<file path="config.mk">
export PLATFORM = asap7
export DESIGN_NAME = signbit_32
export DESIGN_NICKNAME = d
export VERILOG_FILES = /design/src/rtl/signbit_32_pkg.sv /design/src/rtl/signbit_32_mul_half.sv /design/src/rtl/signbit_32.sv
export SDC_FILE = /design/constraint.sdc
export NUM_CORES = 2
export LEC_CHECK = 0
export ABC_AREA = 1
export BUFFER_PORTS_ARGS = -buffer_cell BUFx4_ASAP7_75t_R
export CAP_MARGIN = 20
export CORE_MARGIN = 1.2
export CORE_UTILIZATION = 62
export CORNER = BC
export DETAILED_ROUTE_END_ITERATION = 12
export PLACE_DENSITY_LB_ADDON = 0.15
export SYNTH_ARGS = -nofsm -noshare
export SYNTH_HDL_FRONTEND = slang
export SYNTH_SLANG_ARGS = --single-unit
export TNS_END_PERCENT = 1
</file>
<file path="constraint.sdc">
# times in ps, capacitances in fF
create_clock -name clk -period 780 [get_ports clk]
set_clock_uncertainty 15 [all_clocks]
set_input_delay 39 -clock clk [delete_from_list [all_inputs] [get_ports clk]]
set_output_delay 39 -clock clk [all_outputs]
set_load 2 [all_outputs]
</file>
<file path="src/rtl/signbit_32_pkg.sv">
// signbit_32_pkg: widths and types shared by the pipelined unsigned multiplier.
package signbit_32_pkg;
    localparam int W   = 32;
    localparam int HW  = W / 2;
    localparam int PW  = 2 * W;
    localparam int LAT = 3;
    typedef logic [W-1:0]  operand_t;
    typedef logic [HW-1:0] half_t;
    typedef logic [W-1:0]  pp_t;
    typedef logic [PW-1:0] prod_t;
endpackage

</file>
<file path="src/rtl/signbit_32_mul_half.sv">
// mul_half: combinational HW x HW -> W unsigned partial-product multiplier.
module mul_half
    import signbit_32_pkg::*;
(
    input  logic [HW-1:0] i_a,
    input  logic [HW-1:0] i_b,
    output logic [W-1:0]  o_p
);
    assign o_p = pp_t'(i_a) * pp_t'(i_b);
endmodule

</file>
<file path="src/rtl/signbit_32.sv">
// signbit_32: 3-stage pipelined W x W unsigned multiplier with exact 2W-bit product.
module signbit_32
    import signbit_32_pkg::*;
(
    input  logic          clk,
    input  logic          rst_n,
    input  logic          in_valid,
    input  logic [W-1:0]  a,
    input  logic [W-1:0]  b,
    output logic          out_valid,
    output logic [PW-1:0] p
);
    operand_t r_a, r_b;
    logic     r_v1, r_v2, r_v3;
    pp_t      r_ll, r_lh, r_hl, r_hh;
    prod_t    r_p;
    pp_t      w_ll, w_lh, w_hl, w_hh;
    logic [W:0] w_mid;
    prod_t    w_sum;

    mul_half u_ll (.i_a(r_a[HW-1:0]), .i_b(r_b[HW-1:0]), .o_p(w_ll));
    mul_half u_lh (.i_a(r_a[HW-1:0]), .i_b(r_b[W-1:HW]), .o_p(w_lh));
    mul_half u_hl (.i_a(r_a[W-1:HW]), .i_b(r_b[HW-1:0]), .o_p(w_hl));
    mul_half u_hh (.i_a(r_a[W-1:HW]), .i_b(r_b[W-1:HW]), .o_p(w_hh));

    // The cross-term sum needs W+1 bits; dropping its carry loses 2^(W+HW).
    assign w_mid = {1'b0, r_lh} + {1'b0, r_hl};
    assign w_sum = {{W{1'b0}}, r_ll}
                 + {{(W-HW-1){1'b0}}, w_mid, {HW{1'b0}}}
                 + {r_hh, {W{1'b0}}};

    always_ff @(posedge clk or negedge rst_n) begin
        if (!rst_n) begin
            r_a  <= '0;
            r_b  <= '0;
            r_v1 <= 1'b0;
        end else begin
            r_v1 <= in_valid;
            if (in_valid) begin
                r_a <= a;
                r_b <= b;
            end
        end
    end

    always_ff @(posedge clk or negedge rst_n) begin
        if (!rst_n) begin
            r_ll <= '0;
            r_lh <= '0;
            r_hl <= '0;
            r_hh <= '0;
            r_v2 <= 1'b0;
        end else begin
            r_ll <= w_ll;
            r_lh <= w_lh;
            r_hl <= w_hl;
            r_hh <= w_hh;
            r_v2 <= r_v1;
        end
    end

    always_ff @(posedge clk or negedge rst_n) begin
        if (!rst_n) begin
            r_p  <= '0;
            r_v3 <= 1'b0;
        end else begin
            r_v3 <= r_v2;
            if (r_v2) r_p <= w_sum;
        end
    end

    assign out_valid = r_v3;
    assign p         = r_p;
endmodule

</file>
==> impl_metrics.xml <==
<?xml version="1.0" encoding="UTF-8"?>
<metrics>
  <group name="place">
    <metric name="gp_congestion" unit="">0.614</metric>
    <metric name="post-dp-hpwl" unit="microns">11700</metric>
    <metric name="dp_slack" unit="ps">86.4</metric>
    <metric name="post_dp_cell_area" unit="sq um">716</metric>
    <metric name="place.port_buffers" unit="">131</metric>
  </group>
  <group name="layout">
    <metric name="antennaDiodeCount" unit="">0</metric>
    <metric name="layout.area.seq" unit="sq um">98.2</metric>
    <metric name="finalCoreUtilization" unit="%">67.6</metric>
    <metric name="final_layout_size_suffix_gt1_share" unit="%">22.7</metric>
    <metric name="areaGrowthSynthToFinish" unit="%">7.66</metric>
    <metric name="finished_layout_cell_area" unit="sq um">741</metric>
    <metric name="filler_cell_count" unit="">6082</metric>
    <metric name="nNetsFinal" unit="">7493</metric>
    <metric name="multiInputGateArea" unit="sq um">500</metric>
  </group>
  <group name="cts">
    <metric name="worst_skew_pair.late_latency" unit="ps">75</metric>
    <metric name="clock_sink_count" unit="">259</metric>
    <metric name="ctsHtreeMaxLevel" unit="">1</metric>
    <metric name="postCtsSetupBuffers" unit="">0</metric>
    <metric name="path_clk_slew" unit="ps">15</metric>
    <metric name="clockRootBuffer" unit="">BUFx8_ASAP7_75t_R</metric>
    <metric name="tritoncts.num_buffers" unit="">17</metric>
    <metric name="cts_buffer_depth" unit="">3</metric>
    <metric name="cts_tree" unit="">built</metric>
  </group>
  <group name="worst_setup_path">
    <metric name="end_kind" unit="">register</metric>
    <metric name="worstRegToRegCells" unit="">25</metric>
    <metric name="worstReg2RegEnd" unit="">r_hl[30]</metric>
    <metric name="regToRegSetupSlack" unit="ps">73</metric>
    <metric name="worstReg2RegStart" unit="">r_b[5]</metric>
    <metric name="critPathArrivalTime" unit="ps">747</metric>
    <metric name="worstSetupPathType" unit="">register to register</metric>
    <metric name="critPathRequiredTime" unit="ps">821</metric>
    <metric name="timing.critical_path.from_type" unit="">register</metric>
    <metric name="crit_path_max_fanout" unit="">15</metric>
  </group>
  <group name="status">
    <metric name="run_status" unit="">complete, no violations</metric>
  </group>
  <group name="min_path">
    <metric name="holdPathEnd" unit="">r_b[5]</metric>
    <metric name="whs_path_depth" unit="">5</metric>
    <metric name="min_path_type" unit="">input pin to register</metric>
    <metric name="min-delay-start" unit="">b[5]</metric>
  </group>
  <group name="yosys">
    <metric name="synth_xor_xnor_area_share" unit="%">13.6</metric>
    <metric name="synth_warnings" unit="">1</metric>
    <metric name="postSynthCellCount" unit="">6151</metric>
    <metric name="netlist-cell-type-count" unit="">41</metric>
    <metric name="synth.avg_cell_area" unit="sq um">0.112</metric>
    <metric name="yosys.area_share.adder" unit="%">22.8</metric>
    <metric name="post_synth_and_or_nand_nor_area_fraction" unit="%">26.5</metric>
    <metric name="mapped_area" unit="sq um">688</metric>
    <metric name="synth-seq-area-share" unit="%">14.3</metric>
    <metric name="dominant_combinational_cell_family_by_area_after_synthesis" unit="">simple AND/OR/NAND/NOR gates</metric>
    <metric name="synth_seq_cells" unit="">259</metric>
    <metric name="fraction_of_the_mapped_netlist_area_in_compound_gates" unit="%">9.77</metric>
  </group>
  <group name="drt">
    <metric name="wire_per_inst" unit="microns">1.98</metric>
    <metric name="drc" unit="">0</metric>
    <metric name="detailroute.via_count" unit="">46122</metric>
    <metric name="dr.first_iter.drc_count" unit="">1149</metric>
    <metric name="dr.pass1.iters" unit="">4</metric>
    <metric name="antenna_violating_nets_post_route" unit="">0</metric>
    <metric name="route.final.wire_length" unit="microns">13800</metric>
    <metric name="detail_routed_via_count_per_cell" unit="">6.61</metric>
  </group>
  <group name="global_route">
    <metric name="first_global_vias" unit="">45107</metric>
    <metric name="grt_use_total" unit="%">13.5</metric>
    <metric name="first_pass_grt_wire_length" unit="microns">22500</metric>
    <metric name="grt_overflow" unit="">0</metric>
    <metric name="grt_max_degree" unit="">88</metric>
  </group>
  <group name="sta">
    <metric name="grt_setup_unrepaired" unit="">no</metric>
    <metric name="hold_viol" unit="">0</metric>
    <metric name="timing.final.crit_share" unit="%">90.6</metric>
    <metric name="setup_viol" unit="">0</metric>
    <metric name="tightest_slew" unit="ps">255</metric>
    <metric name="finalCriticalPeriod" unit="ps">707</metric>
    <metric name="setup_ws" unit="ps">73.4</metric>
    <metric name="fmax" unit="MHz">1420</metric>
    <metric name="slew-limit-headroom" unit="%">20.3</metric>
    <metric name="final.setup.tns" unit="ps">0</metric>
    <metric name="drv_slew" unit="">0</metric>
  </group>
  <group name="die">
    <metric name="initial_utilization" unit="%">62.8</metric>
    <metric name="die-area" unit="sq mm">0.00128</metric>
    <metric name="chipHeight" unit="microns">35.7</metric>
    <metric name="die_w" unit="microns">35.7</metric>
    <metric name="core.rowCount" unit="">122</metric>
    <metric name="pin_count" unit="">132</metric>
    <metric name="design.core.area" unit="sq mm">0.00110</metric>
  </group>
  <group name="job">
    <metric name="max_cap_check_violation_count" unit="">0</metric>
  </group>
</metrics>
state kept, by name, summed over array words and instances, names as in the netlist, 32 cells and up:
register,count
r_hl,32
r_b,32
r_hh,32
r_lh,32
p,64
r_a,32
r_ll,32
routing by layer:
| metal | routed length (microns) | share of wire, % | vias up | GRT usage, % |
|---|---|---|---|---|
| M7 | 0 | 0 | - | 0 |
| M6 | 0 | 0 | 0 | 0 |
| M5 | 181 | 1.3 | 0 | 1.20 |
| M4 | 1810 | 13 | 173 | 3.04 |
| M3 | 7230 | 52 | 2869 | 29.3 |
| M2 | 4590 | 33 | 26321 | 32.0 |
| M1 | - | - | 16759 | - |
cells by family after synthesis:
family / count (synthesis)
compound gates: 644
xor+xnor: 585
fa+ha+maj: 770
buf+inv: 1858
flops: 259
other cells: 1
simple gates: 2034
synthesized netlist by cell type (all sizes together):
cell       count  area (sq um)
AND2         262          23.0
AND3          74          6.47
AND4           3         0.306
AO21         289          25.3
AO22           8          1.05
AO221         13          1.90
AO32          28          3.27
AOI21        133          15.5
AOI211         5         0.875
AOI22          3         0.437
AOI221         2         0.408
BUF          281          20.5
DFFASRHQN    259          98.2
FA           762           156
INV         1577          69.2
MAJ            8          1.05
NAND2        221          20.2
NAND3         29          4.65
NOR2        1394           122
NOR3          14          2.38
OA21          46          4.69
OA211          9          1.05
OA22           1         0.146
OAI21        102          11.9
OAI22          5         0.729
OR2           29          2.54
OR3            3         0.262
OR4            5         0.510
TIEHI          1        0.0437
XNOR2         78          12.5
XOR2         507          81.3
cell usage in the layout, fill, tap and decap left out, types with 4 or more instances in the layout:
master                   count
AND2x2_ASAP7_75t_R         261
AND3x1_ASAP7_75t_R          74
AO21x1_ASAP7_75t_R         288
AO221x1_ASAP7_75t_R         13
AO22x1_ASAP7_75t_R           8
AO32x1_ASAP7_75t_R          28
AOI211x1_ASAP7_75t_R         5
AOI21x1_ASAP7_75t_R        133
BUFx16f_ASAP7_75t_R         14
BUFx2_ASAP7_75t_R          247
BUFx3_ASAP7_75t_R          104
BUFx4_ASAP7_75t_R          130
BUFx6f_ASAP7_75t_R          35
BUFx8_ASAP7_75t_R            4
DFFASRHQNx1_ASAP7_75t_R    259
FAx1_ASAP7_75t_R           762
INVx1_ASAP7_75t_R         1567
INVx2_ASAP7_75t_R            5
INVx3_ASAP7_75t_R            4
MAJx2_ASAP7_75t_R            8
NAND2x1_ASAP7_75t_R        206
NAND2x2_ASAP7_75t_R         15
NAND3x1_ASAP7_75t_R         29
NOR2x1_ASAP7_75t_R        1387
NOR2x2_ASAP7_75t_R           7
NOR3x1_ASAP7_75t_R          13
OA211x2_ASAP7_75t_R          9
OA21x2_ASAP7_75t_R          46
OAI21x1_ASAP7_75t_R        102
OAI22x1_ASAP7_75t_R          5
OR2x2_ASAP7_75t_R           29
OR4x1_ASAP7_75t_R            5
TIEHIx1_ASAP7_75t_R        259
XNOR2x2_ASAP7_75t_R         77
XOR2x2_ASAP7_75t_R         506
area by class of cell:
cell class,instances,area share (%)
clock buffers,19,0.718
clock inverters,8,0.264
inverters,1577,9.34
multi-input cells,4033,67.5
flip-flops and latches,259,13.3
well taps,306,1.20
tie cells,259,1.53
repair buffers,517,6.17
metrics by stage:
stage / hold slack [ps] / cells
3_3_place_gp: 16.4 / 6704
4_1_cts: 0.190 / 6977
6_report: 5.47 / 6978
3_5_place_dp: 16.1 / 6704
5_1_grt: 0.126 / 6978
2_1_floorplan: 7.10 / 6409
repair_timing:
item                                    4_1_cts  5_1_grt
endpoints found under the setup margin        0        0
hold endpoints to repair                    145        1
hold buffers                                246        1
critical path: stages, from the launching register on:
cell and delay [ps]:
DFFASRHQNx1_ASAP7_75t_R 94, BUFx3_ASAP7_75t_R 41, NOR2x1_ASAP7_75t_R 18, FAx1_ASAP7_75t_R 33, INVx1_ASAP7_75t_R 15, FAx1_ASAP7_75t_R 33, INVx1_ASAP7_75t_R 14, FAx1_ASAP7_75t_R 31
INVx1_ASAP7_75t_R 14, FAx1_ASAP7_75t_R 31, INVx1_ASAP7_75t_R 15, FAx1_ASAP7_75t_R 31, INVx1_ASAP7_75t_R 14, FAx1_ASAP7_75t_R 67, XOR2x2_ASAP7_75t_R 42, NAND2x1_ASAP7_75t_R 7
OA21x2_ASAP7_75t_R 19, NOR2x1_ASAP7_75t_R 7, INVx1_ASAP7_75t_R 7, AOI21x1_ASAP7_75t_R 11, AO21x1_ASAP7_75t_R 17, AO21x1_ASAP7_75t_R 22, AND3x1_ASAP7_75t_R 26, NOR3x1_ASAP7_75t_R 12
OA21x2_ASAP7_75t_R 19, XOR2x2_ASAP7_75t_R 23
how the worst max path moves through the flow:
stage	startpoint	end	cells after the start
floorplan	r_a[2]	r_ll[29]	32
global placement	r_a[3]	r_ll[29]	25
detailed placement	r_b[5]	r_hl[30]	25
CTS	r_b[5]	r_hl[30]	25
global route	r_a[7]	r_ll[28]	22
finish	r_b[5]	r_hl[30]	25
Power is not shown: default switching activity piles up to over one toggle a cycle in this logic, so the estimate is an artifact.
